### config.mk
export PLATFORM = ihp-sg13g2
export DESIGN_NAME = traceback_reader
export DESIGN_NICKNAME = d
export VERILOG_FILES = /design/src/rtl/traceback_reader.sv
export SDC_FILE = /design/constraint.sdc
export NUM_CORES = 1
export LEC_CHECK = 0
export BUFFER_PORTS_ARGS = -buffer_cell sg13g2_buf_1
export CAP_MARGIN = 30
export CORE_MARGIN = 20
export CORE_UTILIZATION = 36
export DETAILED_ROUTE_END_ITERATION = 8
export PLACE_DENSITY_LB_ADDON = 0.05
export SKIP_LAST_GASP = 1
export SYNTH_ARGS = -nofsm -noshare
export SYNTH_HDL_FRONTEND = slang
export SYNTH_SLANG_ARGS = --single-unit
### constraint.sdc
create_clock -name clk -period 2.43 [get_ports clk]
set_input_delay 0.243 -clock clk [delete_from_list [all_inputs] [get_ports clk]]
set_output_delay 0.243 -clock clk [all_outputs]
set_load 0.02 [all_outputs]
### src/rtl/traceback_reader.sv
// rtl/traceback_reader.sv - Needleman-Wunsch score-matrix traceback walker
module traceback_reader #(
    parameter int N           = 128,
    parameter int BitAddr     = $clog2(N + 1),
    parameter int addr_lenght = $clog2(((N + 1) * (N + 1)) - 1),
    parameter int MATCH       = 1,
    parameter int MISMATCH    = -1,
    parameter int GAP         = -2
) (
    input  logic                    clk,
    input  logic                    rst,
    input  logic                    start,
    output logic                    busy,
    output logic                    done,
    output logic                    err,
    output logic                    ram_en,
    output logic [addr_lenght:0]    ram_addr,
    input  logic signed [8:0]       ram_dout,
    output logic [BitAddr:0]        addr_a,
    output logic [BitAddr:0]        addr_b,
    input  logic [1:0]              char_a,
    input  logic [1:0]              char_b,
    output logic                    out_valid,
    input  logic                    out_ready,
    output logic [1:0]              out_dir,
    output logic [BitAddr:0]        out_i,
    output logic [BitAddr:0]        out_j
);

    localparam int IW = BitAddr + 1;
    localparam int AW = addr_lenght + 1;

    localparam logic [1:0] DIR_DIAG = 2'b01;
    localparam logic [1:0] DIR_UP   = 2'b10;
    localparam logic [1:0] DIR_LEFT = 2'b11;

    localparam logic signed [9:0] MATCH_S    = 10'(MATCH);
    localparam logic signed [9:0] MISMATCH_S = 10'(MISMATCH);
    localparam logic signed [9:0] GAP_S      = 10'(GAP);

    typedef enum logic [3:0] {
        ST_IDLE,
        ST_RD_CUR,
        ST_RD_DIAG,
        ST_RD_UP,
        ST_RD_LEFT,
        ST_WAIT,
        ST_DECIDE,
        ST_BORDER,
        ST_EMIT,
        ST_DONE
    } state_t;

    state_t state;
    state_t state_next;

    logic [IW-1:0]     i;
    logic [IW-1:0]     j;
    logic [IW-1:0]     ni;
    logic [IW-1:0]     nj;
    logic [IW-1:0]     rd_i;
    logic [IW-1:0]     rd_j;
    logic signed [8:0] cur_r;
    logic signed [8:0] diag_r;
    logic signed [8:0] up_r;
    logic signed [8:0] left_r;
    logic              same_r;
    logic [1:0]        dir_r;
    logic [1:0]        dec_dir;
    logic              dec_err;

    logic signed [9:0] cur_x;
    logic signed [9:0] diag_x;
    logic signed [9:0] up_x;
    logic signed [9:0] left_x;
    logic signed [9:0] sub_x;

    assign cur_x  = {cur_r[8], cur_r};
    assign diag_x = {diag_r[8], diag_r};
    assign up_x   = {up_r[8], up_r};
    assign left_x = {left_r[8], left_r};
    assign sub_x  = same_r ? MATCH_S : MISMATCH_S;

    // Predecessor choice: diag, then up, then left; nothing matching falls back to left with an error
    always_comb begin
        dec_dir = DIR_LEFT;
        dec_err = 1'b1;
        if (cur_x == diag_x + sub_x) begin
            dec_dir = DIR_DIAG;
            dec_err = 1'b0;
        end else if (cur_x == up_x + GAP_S) begin
            dec_dir = DIR_UP;
            dec_err = 1'b0;
        end else if (cur_x == left_x + GAP_S) begin
            dec_dir = DIR_LEFT;
            dec_err = 1'b0;
        end
    end

    // Cell reached after the current step is accepted
    always_comb begin
        ni = i;
        nj = j;
        case (dir_r)
            DIR_DIAG: begin
                ni = i - IW'(1);
                nj = j - IW'(1);
            end
            DIR_UP:   ni = i - IW'(1);
            default:  nj = j - IW'(1);
        endcase
    end

    // State register
    always_ff @(posedge clk) begin
        if (!rst) begin
            state <= ST_IDLE;
        end else begin
            state <= state_next;
        end
    end

    // Next-state logic and per-state read/stream outputs
    always_comb begin
        state_next = state;
        ram_en     = 1'b0;
        rd_i       = '0;
        rd_j       = '0;
        addr_a     = '0;
        addr_b     = '0;
        out_valid  = 1'b0;
        out_dir    = 2'b00;
        out_i      = '0;
        out_j      = '0;
        busy       = (state != ST_IDLE);
        done       = (state == ST_DONE);
        case (state)
            ST_IDLE: begin
                if (start) begin
                    state_next = (N == 0) ? ST_DONE : ST_RD_CUR;
                end
            end
            ST_RD_CUR: begin
                ram_en     = 1'b1;
                rd_i       = i;
                rd_j       = j;
                addr_a     = i - IW'(1);
                addr_b     = j - IW'(1);
                state_next = ST_RD_DIAG;
            end
            ST_RD_DIAG: begin
                ram_en     = 1'b1;
                rd_i       = i - IW'(1);
                rd_j       = j - IW'(1);
                state_next = ST_RD_UP;
            end
            ST_RD_UP: begin
                ram_en     = 1'b1;
                rd_i       = i - IW'(1);
                rd_j       = j;
                state_next = ST_RD_LEFT;
            end
            ST_RD_LEFT: begin
                ram_en     = 1'b1;
                rd_i       = i;
                rd_j       = j - IW'(1);
                state_next = ST_WAIT;
            end
            ST_WAIT:   state_next = ST_DECIDE;
            ST_DECIDE: state_next = ST_EMIT;
            ST_BORDER: state_next = ST_EMIT;
            ST_EMIT: begin
                out_valid = 1'b1;
                out_dir   = dir_r;
                out_i     = i;
                out_j     = j;
                if (out_ready) begin
                    if ((ni == '0) && (nj == '0)) begin
                        state_next = ST_DONE;
                    end else if ((ni == '0) || (nj == '0)) begin
                        state_next = ST_BORDER;
                    end else begin
                        state_next = ST_RD_CUR;
                    end
                end
            end
            ST_DONE:  state_next = ST_IDLE;
            default:  state_next = ST_IDLE;
        endcase
    end

    assign ram_addr = AW'(32'(rd_i) * 32'(N + 1) + 32'(rd_j));

    // Datapath: cell indices, captured read data, chosen direction and sticky error
    always_ff @(posedge clk) begin
        if (!rst) begin
            i      <= '0;
            j      <= '0;
            cur_r  <= '0;
            diag_r <= '0;
            up_r   <= '0;
            left_r <= '0;
            same_r <= 1'b0;
            dir_r  <= 2'b00;
            err    <= 1'b0;
        end else begin
            case (state)
                ST_IDLE: begin
                    if (start) begin
                        i   <= IW'(N);
                        j   <= IW'(N);
                        err <= 1'b0;
                    end
                end
                ST_RD_DIAG: begin
                    cur_r  <= ram_dout;
                    same_r <= (char_a == char_b);
                end
                ST_RD_UP:   diag_r <= ram_dout;
                ST_RD_LEFT: up_r   <= ram_dout;
                ST_WAIT:    left_r <= ram_dout;
                ST_DECIDE: begin
                    dir_r <= dec_dir;
                    if (dec_err) begin
                        err <= 1'b1;
                    end
                end
                ST_BORDER: dir_r <= (i == '0) ? DIR_LEFT : DIR_UP;
                ST_EMIT: begin
                    if (out_ready) begin
                        i <= ni;
                        j <= nj;
                    end
                end
                default: ;
            endcase
        end
    end

endmodule

### ihp-sg13g2_excerpts/config.mk
# Excerpt of ihp-sg13g2/config.mk
# A value set with ?= is a default, which the design's own settings replace.
export DONT_USE_CELLS += \
sg13g2_lgcp_1 \
sg13g2_sighold \
sg13g2_slgcp_1 \
sg13g2_dfrbp_2
export IO_PLACER_V ?= Metal2
export IO_PLACER_H ?= Metal3
export CORE_MARGIN ?= 17.5
export PLACE_DENSITY ?= 0.65
export MIN_ROUTING_LAYER    ?= Metal2
export MAX_ROUTING_LAYER    ?= Metal5
### ihp-sg13g2_excerpts/tech.lef
# Excerpt of ihp-sg13g2/lef/sg13g2_tech.lef
LAYER Metal1
  TYPE ROUTING ;
  DIRECTION HORIZONTAL ;
  PITCH 0.42 ;
  WIDTH 0.16 ;
END Metal1
LAYER Metal2
  TYPE ROUTING ;
  DIRECTION VERTICAL ;
  PITCH 0.48 ;
  WIDTH 0.20 ;
END Metal2
LAYER Metal3
  TYPE ROUTING ;
  DIRECTION HORIZONTAL ;
  PITCH 0.42 ;
  WIDTH 0.20 ;
END Metal3
LAYER Metal4
  TYPE ROUTING ;
  DIRECTION VERTICAL ;
  PITCH 0.48 ;
  WIDTH 0.20 ;
END Metal4
LAYER Metal5
  TYPE ROUTING ;
  DIRECTION HORIZONTAL ;
  PITCH 0.42 ;
  WIDTH 0.20 ;
END Metal5
# Excerpt of ihp-sg13g2/lef/sg13g2_stdcell.lef
SITE CoreSite
  CLASS CORE ;
  SIZE 0.48 BY 3.78 ;
END CoreSite
### ihp-sg13g2_excerpts/setRC.tcl
# Excerpt of ihp-sg13g2/setRC.tcl
# kohm/um and pF/um, for estimates until the routed wires are extracted.
set_layer_rc -layer Metal2 -resistance 2.53519E-03 -capacitance 1.69121E-04
set_layer_rc -layer Metal3 -resistance 1.54329E-03 -capacitance 1.82832E-04
set_layer_rc -layer Metal4 -resistance 6.31424E-04 -capacitance 1.66454E-04
set_layer_rc -layer Metal5 -resistance 6.84051E-04 -capacitance 8.57431E-05
set_wire_rc -signal -resistance 2.07259E-03 -capacitance 1.73072E-04
set_wire_rc -clock -resistance 2.48603E-03 -capacitance 1.44812E-04
### ihp-sg13g2_excerpts/cells.lib
/* Excerpt of the cell library that the flow read, with its values unchanged. Cells: for some kinds
   of gate, the type with the most total area after synthesis of the first run. It also covers part
   of the worst setup path after layout of the first run. Some of that path's arcs have their delay
   table, in full. Where several tables fit an arc's edges, the slowest sets its delay; tables that
   set no delay on this path are left out. Other cells, attributes and tables are omitted. */
/* ihp-sg13g2/lib/sg13g2_stdcell_typ_1p20V_25C.lib */
library (sg13g2_stdcell_typ_1p20V_25C) {
  delay_model : table_lookup;
  capacitive_load_unit (1,pf);
  leakage_power_unit : "1pW";
  time_unit : "1ns";
  voltage_unit : "1V";
  nom_temperature : 25;
  nom_voltage : 1.2;
  operating_conditions (sg13g2_stdcell_typ_1p20V_25C) {
    process : 1;
    temperature : 25;
    voltage : 1.2;
  }
  lu_table_template (TIMING_DELAY_7x7ds1) {
    variable_1 : input_net_transition;
    variable_2 : total_output_net_capacitance;
  }
  cell (sg13g2_a21oi_1) {
    area : 9.072;
    cell_leakage_power : 114.477;
    pin (Y) {
      direction : "output";
      function : "!((A1*A2)+B1)";
      max_capacitance : 0.3;
    }
    pin (A1) {
      direction : "input";
      capacitance : 0.00301392;
      rise_capacitance : 0.00298592;
      fall_capacitance : 0.00304192;
    }
    pin (A2) {
      direction : "input";
      capacitance : 0.00304949;
      rise_capacitance : 0.00309582;
      fall_capacitance : 0.00300316;
    }
    pin (B1) {
      direction : "input";
      capacitance : 0.00287829;
      rise_capacitance : 0.0029488;
      fall_capacitance : 0.00280779;
    }
  }
  cell (sg13g2_a221oi_1) {
    area : 14.5152;
    pin (Y) {
      direction : "output";
      function : "!((A1*A2)+(B1*B2)+C1)";
      max_capacitance : 0.3;
      timing () {
        related_pin : "A1";
        timing_sense : negative_unate;
        timing_type : combinational;
        when : "(A2 * B1 * !B2 * !C1)";
        cell_rise (TIMING_DELAY_7x7ds1) {
          index_1 ("0.0186, 0.0966, 0.174, 0.3294, 0.6408, 1.263, 2.5074");
          index_2 ("0.001, 0.0234, 0.039, 0.0648, 0.108, 0.18, 0.3");
          values ( \
            "0.10679, 0.30735, 0.444921, 0.671691, 1.05128, 1.68375, 2.7378", \
            "0.135137, 0.3378, 0.475713, 0.703604, 1.08316, 1.71695, 2.77014", \
            "0.154811, 0.360753, 0.498959, 0.72667, 1.1073, 1.73988, 2.79421", \
            "0.183059, 0.401952, 0.541986, 0.770378, 1.15091, 1.784, 2.83895", \
            "0.219355, 0.471195, 0.61993, 0.854234, 1.2376, 1.87153, 2.92674", \
            "0.256057, 0.574737, 0.74316, 0.998888, 1.39894, 2.04265, 3.09675", \
            "0.29415, 0.717137, 0.92849, 1.22462, 1.67253, 2.3567, 3.43885" \
          );
        }
      }
    }
    pin (A1) {
      direction : "input";
      capacitance : 0.00296655;
      rise_capacitance : 0.00294125;
      fall_capacitance : 0.00299185;
    }
    pin (A2) {
      direction : "input";
      capacitance : 0.00300247;
      rise_capacitance : 0.00305076;
      fall_capacitance : 0.00295419;
    }
    pin (B1) {
      direction : "input";
      capacitance : 0.00292453;
      rise_capacitance : 0.00291621;
      fall_capacitance : 0.00293285;
    }
    pin (B2) {
      direction : "input";
      capacitance : 0.00302059;
      rise_capacitance : 0.00308525;
      fall_capacitance : 0.00295594;
    }
    pin (C1) {
      direction : "input";
      capacitance : 0.0028559;
      rise_capacitance : 0.00293337;
      fall_capacitance : 0.00277843;
    }
  }
  cell (sg13g2_dfrbpq_1) {
    area : 48.9888;
    cell_leakage_power : 510.516;
    pin (Q) {
      direction : "output";
      function : "IQ";
      max_capacitance : 0.3;
    }
    pin (CLK) {
      direction : "input";
      capacitance : 0.00276968;
      rise_capacitance : 0.00296935;
      fall_capacitance : 0.00253673;
    }
    pin (D) {
      direction : "input";
      capacitance : 0.00141962;
      rise_capacitance : 0.00140953;
      fall_capacitance : 0.00142972;
    }
    pin (RESET_B) {
      direction : "input";
      capacitance : 0.00508666;
      rise_capacitance : 0.00509659;
      fall_capacitance : 0.00507838;
    }
    ff (IQ,IQN) {
      clear : "RESET_B'";
      clocked_on : "CLK";
      next_state : "D";
    }
  }
  cell (sg13g2_nand2_1) {
    area : 7.2576;
    cell_leakage_power : 81.2456;
    pin (Y) {
      direction : "output";
      function : "!(A*B)";
      max_capacitance : 0.3;
    }
    pin (A) {
      direction : "input";
      capacitance : 0.00288593;
      rise_capacitance : 0.00292764;
      fall_capacitance : 0.00284422;
    }
    pin (B) {
      direction : "input";
      capacitance : 0.00297812;
      rise_capacitance : 0.00309603;
      fall_capacitance : 0.0028602;
    }
  }
  cell (sg13g2_nor2_2) {
    area : 10.8864;
    pin (Y) {
      direction : "output";
      function : "!(A+B)";
      max_capacitance : 0.3;
      timing () {
        related_pin : "B";
        timing_sense : negative_unate;
        timing_type : combinational;
        cell_fall (TIMING_DELAY_7x7ds1) {
          index_1 ("0.0186, 0.0966, 0.174, 0.3294, 0.6408, 1.263, 2.5074");
          index_2 ("0.001, 0.0234, 0.039, 0.0648, 0.108, 0.18, 0.3");
          values ( \
            "0.0197571, 0.0476104, 0.0650549, 0.0937577, 0.141823, 0.221673, 0.354802", \
            "0.0386333, 0.0870498, 0.10944, 0.141944, 0.191559, 0.271936, 0.405015", \
            "0.0485818, 0.112864, 0.141504, 0.180362, 0.23623, 0.320312, 0.454285", \
            "0.060578, 0.150354, 0.188545, 0.239802, 0.308881, 0.40617, 0.549165", \
            "0.0757694, 0.202549, 0.257308, 0.327136, 0.420615, 0.5438, 0.714947", \
            "0.0931214, 0.270547, 0.349765, 0.451501, 0.580804, 0.751288, 0.973879", \
            "0.108972, 0.352664, 0.46555, 0.612956, 0.803258, 1.04346, 1.35258" \
          );
        }
      }
    }
    pin (A) {
      direction : "input";
      capacitance : 0.00580332;
      rise_capacitance : 0.0057576;
      fall_capacitance : 0.00584904;
    }
    pin (B) {
      direction : "input";
      capacitance : 0.00560432;
      rise_capacitance : 0.00575112;
      fall_capacitance : 0.00545751;
    }
  }
  cell (sg13g2_xnor2_1) {
    area : 14.5152;
    cell_leakage_power : 194.767;
    pin (Y) {
      direction : "output";
      function : "!(A^B)";
      max_capacitance : 0.3;
    }
    pin (A) {
      direction : "input";
      capacitance : 0.00562179;
      rise_capacitance : 0.00565498;
      fall_capacitance : 0.0055886;
    }
    pin (B) {
      direction : "input";
      capacitance : 0.00508831;
      rise_capacitance : 0.00510961;
      fall_capacitance : 0.00506701;
    }
  }
}
Word level (Yosys, flattened, before mapping)
Cells that the tools add are included.
- reductions and logical operators: 20
- $mul: 1
- add/sub/neg operators: 6
- multiplexer cells: 32
- equal/unequal tests: 18
- operators by type and width (cell ; count):
    2-to-1 mux 9 bit ; 9
    case mux 9 bit (2 select lines) ; 4
    case mux 4 bit (8 select lines) ; 1
    == test 9 x 10 -> 1 bit ; 3
    logical NOT 9 bit ; 3
    adder 9 x 2 -> 10 bit (second input constant) ; 2
    subtractor 9 x 1 -> 9 bit (second input constant) ; 2
    adder 16 x 9 -> 16 bit ; 1
    == test 4 x 3 -> 1 bit (second input constant) ; 4
    multiplier 9 x 8 -> 16 bit (second input constant) ; 1
    2-to-1 mux 4 bit ; 3
    OR reduction 2 bit ; 6
    adder 9 x 10 -> 10 bit ; 1
    2-to-1 mux 10 bit ; 1
    2-to-1 mux 1 bit ; 9
    == test 4 x 2 -> 1 bit (second input constant) ; 2
    == test 4 bit (second input constant) ; 2
    inequality test 2 bit (second input constant) ; 3
    AND reduction 3 bit ; 2
    nonzero test 2 bit ; 3
    == test 4 x 1 -> 1 bit (second input constant) ; 1
    logical NOT 4 bit ; 1
    2-to-1 mux 2 bit ; 2
    case mux 2 bit (2 select lines) ; 1
    10 further kinds ; 10
- logic and storage cells: 87
- flip-flop bits (word level): 62

Depth between registers and ports, before layout
Gate-level depths: netlist of the first run.
- depth after elaboration: 9
- depth in mapped cells: 14
- gate-level depth less buffers: 11

Least setup slack after synthesis of the first run
Ideal clock, no wire load.
- kind: register -> output
- start point: register i[1]
- end point: output ram_addr[14]
- slack: 0.054 ns
- arrival: 2.133 ns
- stages on the path, launching flop included: 14
- path buffers: 2
- cell sequence: dfrbpq_1 > buf_16 > nor4_2 > nand3b_1 > xor2_1 > o21ai_1 > buf_4 > xnor2_1 > nor3_1 > a221oi_1 > o21ai_1 > o21ai_1 > nor3_2 > xor2_1
- word-level cells in the longest chain between the ends: 4
- ends and longest elaborated chain (element ; line ; source):
    start, declared ; 57 ; logic [IW-1:0] i;
    start signal, assigned ; 210 ; i <= IW'(N);
    start signal, assigned ; 231 ; i <= ni;
    subtractor 9 x 1 -> 9 bit ; 153, 159 ;
    case mux 9 bit (2 select lines) * ; 137 ; case (state)
    multiplier 9 x 8 -> 16 bit * ; 192 ; assign ram_addr = AW'(32'(rd_i) * 32'(N + 1) + 32'(rd_j));
    adder 16 x 9 -> 16 bit * ; 192 ;
    end, declared ; 17 ; output logic [addr_lenght:0] ram_addr,
Every way passes the cells marked *; elsewhere a longest branch is shown, timed or not.

Worst setup path after layout of the first run
- start point: register j[2]
- end point: output ram_addr[11]
- word-level cells in the longest chain between the ends: 3
- ends and longest elaborated chain (element ; line ; source):
    start, declared ; 58 ; logic [IW-1:0] j;
    start signal, assigned ; 211 ; j <= IW'(N);
    start signal, assigned ; 232 ; j <= nj;
    subtractor 9 x 1 -> 9 bit ; 154, 166 ;
    case mux 9 bit (2 select lines) * ; 137 ;
    adder 16 x 9 -> 16 bit * ; 192 ;
Marked as above.

Cells and area after synthesis of the first run, for the excerpt's cell types
- cells by type (cell ; count ; total area (um^2)):
    dfrbpq_1 ; 62 ; 3037.3
    xnor2_1 ; 53 ; 769.3
    a21oi_1 ; 63 ; 571.5
    nand2_1 ; 72 ; 522.5
    a221oi_1 ; 14 ; 203.2
    nor2_2 ; 2 ; 21.8
    types not in the excerpt (31) ; 492 ; 4965.4
    total ; 758 ; 10091.1

Slew, load and delay along the final worst setup path of the first run
With extracted wires. A load is pins plus wire; the timer also models wire resistance, so a delay can differ from the table's value at that load.
- kind: register -> output
- clock arrival at the launching flip-flop: 0.2919 ns
- arcs (cell ; timing arc ; edges ; wire delay to the input (ns) ; input slew (ns) ; fanout ; load capacitance (pF) ; cell delay (ns)):
    dfrbpq_2 ; CLK->Q ; rise->fall ; 0.0000 ; 0.0272 ; 2 ; 0.0108 ; 0.1843
    nor4_2 ; A->Y ; fall->rise ; 0.0000 ; 0.0302 ; 2 ; 0.0104 ; 0.1712
    nand3b_1 ; B->Y ; rise->fall ; 0.0002 ; 0.1454 ; 2 ; 0.0074 ; 0.1359
    buf_1 ; A->X ; fall->fall ; 0.0001 ; 0.0968 ; 1 ; 0.0067 ; 0.1000
    mux2_1 ; S->X ; fall->fall ; 0.0001 ; 0.0321 ; 2 ; 0.0083 ; 0.1348
    buf_1 ; A->X ; fall->fall ; 0.0001 ; 0.0494 ; 1 ; 0.0045 ; 0.0744
    a221oi_1 ; A1->Y ; fall->rise ; 0.0000 ; 0.0247 ; 2 ; 0.0112 ; 0.2002
    xor2_1 ; A->X ; rise->rise ; 0.0001 ; 0.2026 ; 1 ; 0.0074 ; 0.1784
    xnor2_1 ; A->Y ; rise->rise ; 0.0001 ; 0.1007 ; 3 ; 0.0134 ; 0.1589
    o21ai_1 ; B1->Y ; rise->fall ; 0.0001 ; 0.1467 ; 1 ; 0.0046 ; 0.0791
    o21ai_1 ; A2->Y ; fall->rise ; 0.0000 ; 0.0591 ; 2 ; 0.0105 ; 0.1422
    buf_2 ; A->X ; rise->rise ; 0.0002 ; 0.1373 ; 3 ; 0.0168 ; 0.1310
    nor2_2 ; B->Y ; rise->fall ; 0.0001 ; 0.0481 ; 2 ; 0.0107 ; 0.0422
    nor3_2 ; A->Y ; fall->rise ; 0.0001 ; 0.0470 ; 2 ; 0.0100 ; 0.1194
    xnor2_1 ; A->Y ; rise->rise ; 0.0001 ; 0.1008 ; 1 ; 0.0043 ; 0.1151
    buf_2 ; A->X ; rise->rise ; 0.0000 ; 0.0714 ; 1 ; 0.0243 ; 0.1172
- arrival: 2.3779 ns
- data required time: 2.1870 ns
- slack: -0.1909 ns

==> flow_summary.ini, run 1 <==
[drt]
wl_per_cell_um = 25.6
drcViolationCount = 0
viasPerCell = 5.77
wl_metal2_mm = 12.0
wirelength_mm = 24.9
wl_metal3_mm = 12.5
drtPass1Iterations = 5
dr_total_vias = 5606
metal4_wirelength_um = 371
drt_iter0_drc = 285
ant_nets = 0

[placement]
portBuffers = 75
dp.cells = 917
routabilityCongestion = 0.504
hpwl_mm = 20.5

[synth]
ys_warn_count = 1
synth_area_leaders = dfrbpq_1, xnor2_1, a21oi_1
ys_ff_latch = 62
syn_avg_cell_area_um2 = 13.3
synth_cells = 758
ys_seq_area_frac = 0.301
synth.top_cell.area_share = 0.301
synth_comb_area_leader = simple AND/OR/NAND/NOR gates
synthMuxAreaShare = 0.0467
ys_types = 37
synth-compound-area-share = 0.157
synthXorXnorAreaFrac = 0.114
syn-cell-area_mm2 = 0.0101
yosys.area.top_type = dfrbpq_1
synthSimpleGateAreaFrac = 0.293
synth-main-ff-cell = dfrbpq_1

[floorplanning]
fp.coreArea_mm2 = 0.0272
die_y_um = 207
io_pins = 76
chipWidth_um = 207
die_area_mm2 = 0.0430
rows = 43
start_util = 0.372
nWellTaps = 0

[pwr]
vdd_ir_drop_max_uv = 6450
p_int_uw = 4070
netSwitchingFraction = 0.397
clkPwrFrac = 0.204
p_comb_frac = 0.536
p_sw_uw = 2680
power_uw = 6750
pwr-share-seq = 0.259
power_leakage_uw = 0.982
power.density_mw_per_mm2 = 552

[global_routing]
antenna_found_initial = 0
grt_pass1_vias = 5754
grt_max_degree = 17
grt_pass1_wl_mm = 38.2
grt-ovfl-total = 0
grt_usage = 0.0782

[sta]
drv_fanout = 1
fin_crit_ns = 2.62
worstMarginPinSlew_ns = 0.398
rsz0062_at_grt = true
hold_viol_final = 0
fin_worst_skew_ns = 0.00464
finalSetupViolations = 7
finalCritPeriodShare = 1.08
max_freq_mhz = 382
slew_violations = 0
maxSlewHeadroom = 0.841
worst_slack_ns = -0.191

[clock_network]
htree_levels = 4
clk-insertion-delay-late_ns = 0.29
cts.clk_slew.worst_paths_ns = 0.03
cts_made_buffers = 17
clock_path_buffers = 2
cts_sinks = 62
tritoncts = built
clock-root-buffer = buf_8

[worst_setup_path]
crit_path_cell_trace = nor4_2 > nand3b_1 > buf_1 > mux2_1 > buf_1 > a221oi_1 > xor2_1 > xnor2_1 > o21ai_1 > o21ai_1 > buf_2 > nor2_2 > nor3_2 > xnor2_1 > buf_2
r2r_cells = 13
end_kind = primary output
startpoint_type = register
critical_path_class = reg -> out
cp.required_ns = 2.19
crit_path_max_fanout = 3
arrival_ns = 2.38
max_stage_delay_ns = 0.20
worst_path_max_delay_cell = a221oi_1

[layout]
diodes = 0
fin_nets = 989
final_layout_size_suffix_gt1_frac = 0.0895
instances_no_fill = 972
area_growth_pct = 21.2

[outcome]
violations = fanout limit, setup timing
status = complete, but fails checks

[worst_hold_path]
hold_depth = 3
hold_class = in -> reg

[flow_run]
maxCapViolations = 0
## Yosys cell counts (all sizes together), types with 4 or more instances
master	count
nand4	8
mux2	26
nor3	47
nand3	30
a221oi	14
xnor2	53
xor2	26
and2	42
or2	5
inv	26
and3	4
nor4	11
nand2	75
a21o	10
or3	5
a22oi	15
a21oi	63
buf	73
nor2b	19
nor2	59
nand3b	6
dfrbpq	62
nand2b	17
o21ai	57
## registers in the layout, summed over array words and instances (netlist names)
name    cells
cur_r       9
diag_r      9
i           9
j           9
left_r      9
up_r        9
state       4
dir_r       2
err         1
same_r      1
## cell usage in the layout (no fill, tap or decap), drive strengths merged, types with 11 or more instances in the layout
cell    instances
nor2           59
nor2b          19
nand2b         17
nand2          75
nor4           11
nand3          30
and2           42
xor2           26
dfrbpq         62
nor3           47
xnor2          53
a21oi          63
tiehi          62
a221oi         14
mux2           26
inv            28
o21ai          57
a22oi          15
buf           224
## area by class of cell
type                    instances  area (µm²)
multi-input cells             596        6230
tie cells                      62         450
clock buffers                  17         749
repair buffers                207        1600
inverters                      26         143
flip-flops and latches         62        3050
clock inverters                 2        10.9
fillers                      1739       14900
## what timing repair did
action                                  4_1_cts  5_1_grt
hold buffers                                  0        0
pin swaps                                    12       24
endpoints found under the hold margin         0        0
resized for setup                            23       27
endpoints found under the setup margin       11       11
setup buffers                                15       21
## per-layer routing
layer   track usage  part of all wire  vias up
Metal4     0.000418             0.015        4
Metal5            0           0.00016        -
Metal1            -                 -     2987
Metal3        0.143              0.50       85
Metal2        0.172              0.48     2530
## final timing paths
path / start / to / slack (ns)
setup / recovery: j[2] / ram_addr[11] / -0.19
hold / removal: ram_dout[5] / cur_r[5] / 0.20
setup reg to reg: same_r / dir_r[0] / 0.64
hold reg to reg: diag_r[8] / diag_r[8] / 0.32
## per-stage QoR
step / instance area, µm² / setup WS [ns] / hold slack, ns / setup TNS, ns / utilization
2_1_floorplan: 10500 / 0.0543 / 0.298 / 0 / -
3_3_place_gp: 11000 / -0.0646 / 0.318 / -0.151 / 0.407
3_5_place_dp: 11000 / -0.0395 / 0.315 / -0.0519 / 0.407
4_1_cts: 12000 / -0.175 / 0.175 / -0.858 / 0.441
5_1_grt: 12200 / -0.400 / 0.202 / -2.77 / 0.451
6_report: 12200 / -0.191 / 0.196 / -1.11 / 0.451
## critical path: cells and delay by family (launching register included)
kind	cells	cell delay, ns
AOI/OAI and AO/OA	3	0.42
xor gates and xnor gates	3	0.46
buffers and inverters	4	0.42
DFF	1	0.18
muxes	1	0.13
and+or+nand+nor	4	0.47
## power by group through the flow
| stage | combinational (µW) | sequential, µW | clock, µW |
|---|---|---|---|
| 2_1_floorplan | 2560 | 1650 | 0 |
| 3_3_place_gp | 3380 | 1750 | 0 |
| 3_5_place_dp | 3400 | 1760 | 0 |
| 4_1_cts | 3510 | 1750 | 1400 |
| 5_1_grt | 4000 | 1770 | 1440 |
| 6_report | 3620 | 1750 | 1380 |
## kinds of logic (layout without fill, tap and decap cells)
logic type | Yosys count | after routing
other | 1 | 62
XOR/XNOR | 79 | 79
multiplexers | 26 | 26
flip-flops | 62 | 62
AND/OR/NAND/NOR | 332 | 332
buffers and inverters | 99 | 252
AO/OA/AOI/OAI | 159 | 159
Note: power is estimated with default switching activity, not from simulation.
==> run 2: changes to the inputs <==
--- a/config.mk
+++ b/config.mk
@@ -10,7 +10,7 @@
 export CORE_MARGIN = 20
 export CORE_UTILIZATION = 36
 export DETAILED_ROUTE_END_ITERATION = 8
-export PLACE_DENSITY_LB_ADDON = 0.05
+export PLACE_DENSITY = 0.59
 export SKIP_LAST_GASP = 1
 export SYNTH_ARGS = -nofsm -noshare
 export SYNTH_HDL_FRONTEND = slang
==> run 2 against run 1 <==
Net effect: the flow still finishes with violations (fanout limit, setup timing); via count rose by 2.0%; critical path depth fell by 1; maximum frequency barely moved; clock power barely moved; register-to-register slack got worse by 0.08 ns; global-route usage fell by 0.080 points; worst setup slack barely moved; combinational power barely moved; critical path type unchanged.
==> flow_summary.ini, run 2 (same netlist as run 1, synthesis figures left out) <==
[worst_setup_path]
cp_top_family = compound AO/OA/AOI/OAI gates
startpoint_type = register
regToRegSetupSlack_ns = 0.56
r2r-end = dir_r[0]
max_stage_delay_ns = 0.23
crit_path_max_fanout = 6
timing.rr.start = up_r[1]
cp.required_ns = 2.19
end_kind = primary output
worst_path_max_delay_cell = a221oi_1
r2r_cells = 10
arrival_ns = 2.38
critPathBufInv = 3
critPathLaunch = i[0]
path_depth = 14
crit_path_cell_trace = nor4_2 > buf_2 > and2_2 > o21ai_1 > a221oi_1 > o21ai_1 > a221oi_1 > o21ai_1 > o21ai_1 > o21ai_1 > buf_2 > nor3_2 > xor2_1 > buf_2
cp_common_cell = o21ai_1
critical_path_class = reg -> out

[sta]
max_freq_mhz = 382
worstMarginPinSlew_ns = 0.503
finalCritPeriodShare = 1.08
fin_crit_ns = 2.62
slew_violations = 0
finalSetupViolations = 8
worst_slack_ns = -0.191
rsz0062_at_grt = true
fin_worst_skew_ns = 0.00993
maxSlewHeadroom = 0.800
drv_fanout = 1
hold_viol_final = 0

[drt]
drtPass1Iterations = 4
drt_iter0_drc = 265
viasPerCell = 5.91
wirelength_mm = 24.6
wl_per_cell_um = 25.5
ant_nets = 0
drcViolationCount = 0
dr_total_vias = 5718

[clock_network]
tritoncts = built
cts_sinks = 62
clock_path_buffers = 2
clock-root-buffer = buf_8
hold_buffers = 0
cts_made_buffers = 17
clk-insertion-delay-late_ns = 0.30
htree_levels = 4
cts.clk_slew.worst_paths_ns = 0.03

[layout]
final_layout_size_suffix_gt1_frac = 0.0796
final_area_mm2 = 0.0122
final_cell_mix = buf_1, nand2_1, tiehi, a21oi_1, o21ai_1
fin_nets = 984
diodes = 0
area_growth_pct = 20.6
layout_commonest_cell = buf_1

[placement]
portBuffers = 75
place_area_mm2 = 0.0111
routabilityCongestion = 0.509
hpwl_mm = 19.3

[global_routing]
grt_usage = 0.0774
grt_pass1_vias = 5824
antenna_found_initial = 0
grt_max_degree = 17
grt_pass1_wl_mm = 38.0
grt-ovfl-total = 0

[outcome]
violations = fanout limit, setup timing
status = complete, but fails checks

[flow_run]
maxCapViolations = 0

[floorplanning]
fp.coreArea_mm2 = 0.0272
chipWidth_um = 207
start_util = 0.372
io_pins = 76
die_area_mm2 = 0.0430
rows = 43
nWellTaps = 0
die_y_um = 207

[pwr]
vdd_ir_drop_max_uv = 10000
power.density_mw_per_mm2 = 556
power_leakage_uw = 0.975
power_uw = 6770

[worst_hold_path]
hold_depth = 3
min-delay-start = ram_dout[1]
holdPathEnd = cur_r[1]
hold_class = in -> reg
## run 2: changes by cell type in the layout (fill, tap and decap cells not counted), moves of 2 or more
cell     change
buf_1        +5
nand2_1      +2
nand2_2      -2
buf_4        -2
nor3_2       +2
nor3_1       -2
buf_2        -7
## run 2: where the power goes
group | internal [µW] | switching [µW] | total, µW
logic | 1470 | 2160 | 3630
registers | 1610 | 154 | 1760
clock network | 986 | 393 | 1380
total | 4060 | 2710 | 6770
## run 2: final cells by class
type                    count  area, µm²
fillers                  1782      15000
multi-input cells         596       6250
flip-flops and latches     62       3050
repair buffers            202       1520
clock buffers              17        749
tie cells                  62        450
inverters                  26        142
clock inverters             2       10.9
## run 2: repair_timing
| item | in CTS | in global routing |
|---|---|---|
| endpoints found under the setup margin | 10 | 11 |
| pin swaps | 16 | 13 |
| resized for setup | 34 | 10 |
| setup buffers | 26 | 5 |
## run 2: worst register-to-register path, stage by stage, from the launching register on
cell and delay (ns):
dfrbpq_1 0.24, nor4_1 0.39, xor2_1 0.19, a21oi_1 0.09, mux2_1 0.15, nor4_1 0.20
nand2_1 0.16, nor3_1 0.14, nor3_1 0.06, a21oi_1 0.07, nor2_1 0.04
## run 2: how the worst max path moves through the flow
| stage | to |
|---|---|
| 4_1_cts | ram_addr[14] |
| 6_report | ram_addr[14] |
| 5_1_grt | ram_addr[14] |
| 2_1_floorplan | ram_addr[14] |
| 3_5_place_dp | ram_addr[14] |
| 3_3_place_gp | ram_addr[14] |
## run 2: per-layer routing
metal   wire (µm)  vias up  global-route usage  share of wire
Metal1          -     2974                   -              -
Metal2      12200     2629               0.179           0.49
Metal3      11700      115               0.133           0.48
Metal4        701        0             0.00209          0.028
Metal5          0        -                   0              0
## run 2: metrics by stage
| step | TNS, ns | util | std cells | hold WS, ns | worst slack [ns] |
|---|---|---|---|---|---|
| 2_1_floorplan | 0 | - | 819 | 0.298 | 0.0543 |
| 3_3_place_gp | 0 | 0.407 | 919 | 0.289 | 0.0610 |
| 4_1_cts | -0.607 | 0.446 | 964 | 0.161 | -0.141 |
| 3_5_place_dp | 0 | 0.407 | 919 | 0.295 | 0.0102 |
| 6_report | -1.06 | 0.448 | 967 | 0.182 | -0.191 |
| 5_1_grt | -2.59 | 0.448 | 967 | 0.163 | -0.383 |
==> run 3: changes to the inputs <==
--- a/config.mk
+++ b/config.mk
@@ -5,12 +5,14 @@
 export SDC_FILE = /design/constraint.sdc
 export NUM_CORES = 1
 export LEC_CHECK = 0
+export ABC_AREA = 1
 export BUFFER_PORTS_ARGS = -buffer_cell sg13g2_buf_1
 export CAP_MARGIN = 30
 export CORE_MARGIN = 20
 export CORE_UTILIZATION = 36
 export DETAILED_ROUTE_END_ITERATION = 8
-export PLACE_DENSITY = 0.59
+export GPL_TIMING_DRIVEN = 0
+export PLACE_DENSITY = 0.6
 export SKIP_LAST_GASP = 1
 export SYNTH_ARGS = -nofsm -noshare
 export SYNTH_HDL_FRONTEND = slang
==> run 3 against run 2 <==
Net effect: the run still ends with fanout limit, setup timing unresolved; hold slack got worse by 0.0070 ns; sequential share of layout area shrank 0.88 points; clock power hardly changed; maximum frequency decreased by 16%; non-clock buffer count grew 32; synthesized cell count increased by 4.1%; critical endpoint is now ram_addr[15]; largest power group is now registers; highest routed layer unchanged.
==> flow_summary.ini, run 3 <==
[outcome]
status = complete, but fails checks
violations = fanout limit, setup timing

[global_routing]
antenna_found_initial = 0
grt-ovfl-total = 0
grt_usage = 0.0838
grt_max_degree = 17
grt_pass1_wl_mm = 39.6
grt_pass1_vias = 6246

[clock_network]
htree_levels = 4
tritoncts = built
clock_path_buffers = 2
cts.clk_slew.worst_paths_ns = 0.03
hold_buffers = 0
clk-insertion-delay-late_ns = 0.30
cts_made_buffers = 17
clock-root-buffer = buf_8
cts_sinks = 62

[synth]
synth-main-ff-cell = dfrbpq_1
ys_types = 33
ys_warn_count = 1
synth_common_cells = nand2_1, inv_1, nor2_1
syn-cell-area_mm2 = 0.00954
ys_seq_area_frac = 0.318
syn_avg_cell_area_um2 = 12.1
yosys.area.top_type = dfrbpq_1
synth_most_common_cell = nand2_1
synth.top_cell.area_share = 0.318
ys_ff_latch = 62
synth_area_leaders = dfrbpq_1, nand2_1, xnor2_1
synth_cells = 789

[sta]
slew_violations = 0
drv_fanout = 1
fin_worst_skew_ns = 0.00679
max_freq_mhz = 321
hold_ws_ns = 0.175
rsz0062_at_grt = true
fin_crit_ns = 3.12
finalSetupViolations = 11
maxSlewHeadroom = 0.851
worst_slack_ns = -0.685
hold_viol_final = 0
worstMarginPinSlew_ns = 0.374
finalSetupTns_ns = -4.96
finalCritPeriodShare = 1.28

[layout]
area_growth_pct = 32.0
seq_area_mm2 = 0.00304
fin_nets = 1093
layout_commonest_cell = buf_1
instances_no_fill = 1076
nFillCells = 1616
multi_input_area_mm2 = 0.00564
diodes = 0
final_layout_size_suffix_gt1_frac = 0.151
final_cell_mix = buf_1, inv_1, nand2_1, o21ai_1, nor2_1

[floorplanning]
die_area_mm2 = 0.0411
die_y_um = 203
rows = 42
io_pins = 76
fp.coreArea_mm2 = 0.0258
chipWidth_um = 203
start_util = 0.371
nWellTaps = 0

[drt]
dr_total_vias = 5863
wl_per_cell_um = 22.9
ant_nets = 0
drt_iter0_drc = 330
viasPerCell = 5.45
drcViolationCount = 0
drtPass1Iterations = 4
wirelength_mm = 24.7

[worst_setup_path]
critical_path_class = reg -> out
end_kind = primary output
max_stage_delay_ns = 0.20
arrival_ns = 2.87
cp_top_family = simple AND/OR/NAND/NOR gates
worst_path_max_delay_cell = dfrbpq_2
critPathBufInv = 4
path_depth = 32
crit_path_max_fanout = 5
cp.required_ns = 2.19
cp_common_cell = nand2_2
r2r_cells = 17
startpoint_type = register

[placement]
routabilityCongestion = 0.533
dp.cells = 945
hpwl_mm = 18.6
portBuffers = 74

[pwr]
power.density_mw_per_mm2 = 318
vdd_ir_drop_max_uv = 6730
power_leakage_uw = 0.881

[worst_hold_path]
hold_class = in -> reg
hold_depth = 3

[flow_run]
maxCapViolations = 0
## run 3: worst register-to-register path, delay by kind of cell (launching register included)
kind | cells | stage delay [ns]
compound gates | 6 | 0.83
xor+xnor | 2 | 0.23
buf+inv | 4 | 0.38
flops | 1 | 0.17
simple gates | 5 | 0.50
## run 3: logic make-up (layout without fill, tap and decap cells)
family / after synthesis / after routing / synth area share
flip-flops: 62 / 62 / 0.318
other: 1 / 62 / 0.000760
AND/OR/NAND/NOR: 359 / 359 / 0.321
XOR/XNOR: 66 / 66 / 0.100
AO/OA/AOI/OAI: 160 / 160 / 0.157
buffers and inverters: 141 / 367 / 0.103
## run 3: final timing paths
path / start / slack, ns / end
setup / recovery: state[3] / -0.69 / ram_addr[15]
hold / removal: out_ready / 0.18 / state[3]
setup reg to reg: same_r / 0.17 / dir_r[0]
hold reg to reg: left_r[0] / 0.30 / left_r[0]
## run 3: report_power, final
group	switching, µW	internal (µW)
clock	387	986
combinational	706	441
sequential	31.0	1460
## run 3: per-layer routing
| layer | part of all wire | wire [µm] | track usage |
|---|---|---|---|
| Metal2 | 0.49 | 12100 | 0.201 |
| Metal3 | 0.46 | 11300 | 0.135 |
| Metal4 | 0.052 | 1290 | 0.00663 |
| Metal5 | 0 | 0 | 0 |
## run 3: metrics by stage
stage          instance area (µm²)   util  total power, µW  setup slack, ns
2_1_floorplan                10000      -             2150          -0.0391
3_3_place_gp                 10500  0.409             2390           -0.555
3_5_place_dp                 10700  0.415             2420           -0.786
4_1_cts                      12900  0.500             3970           -0.582
5_1_grt                      12600  0.489             4190           -0.890
6_report                     12600  0.489             4010           -0.685
## run 3: cell type report
| type | instances | share of cell area |
|---|---|---|
| plain buffers | 23 | 0.0248 |
| clock buffers | 17 | 0.0595 |
| clock inverters | 2 | 0.000864 |
| inverters | 114 | 0.0518 |
| multi-input cells | 585 | 0.447 |
| flip-flops and latches | 62 | 0.242 |
| tie cells | 62 | 0.0357 |
| repair buffers | 211 | 0.138 |
## run 3: repair_timing
| item | CTS | global route |
|---|---|---|
| gates cloned | 0 | 0 |
| setup buffers | 185 | 25 |
| setup endpoints to repair | 13 | 36 |
| endpoints found under the hold margin | 0 | 0 |
| pin swaps | 39 | 26 |
| gates resized for setup | 59 | 20 |
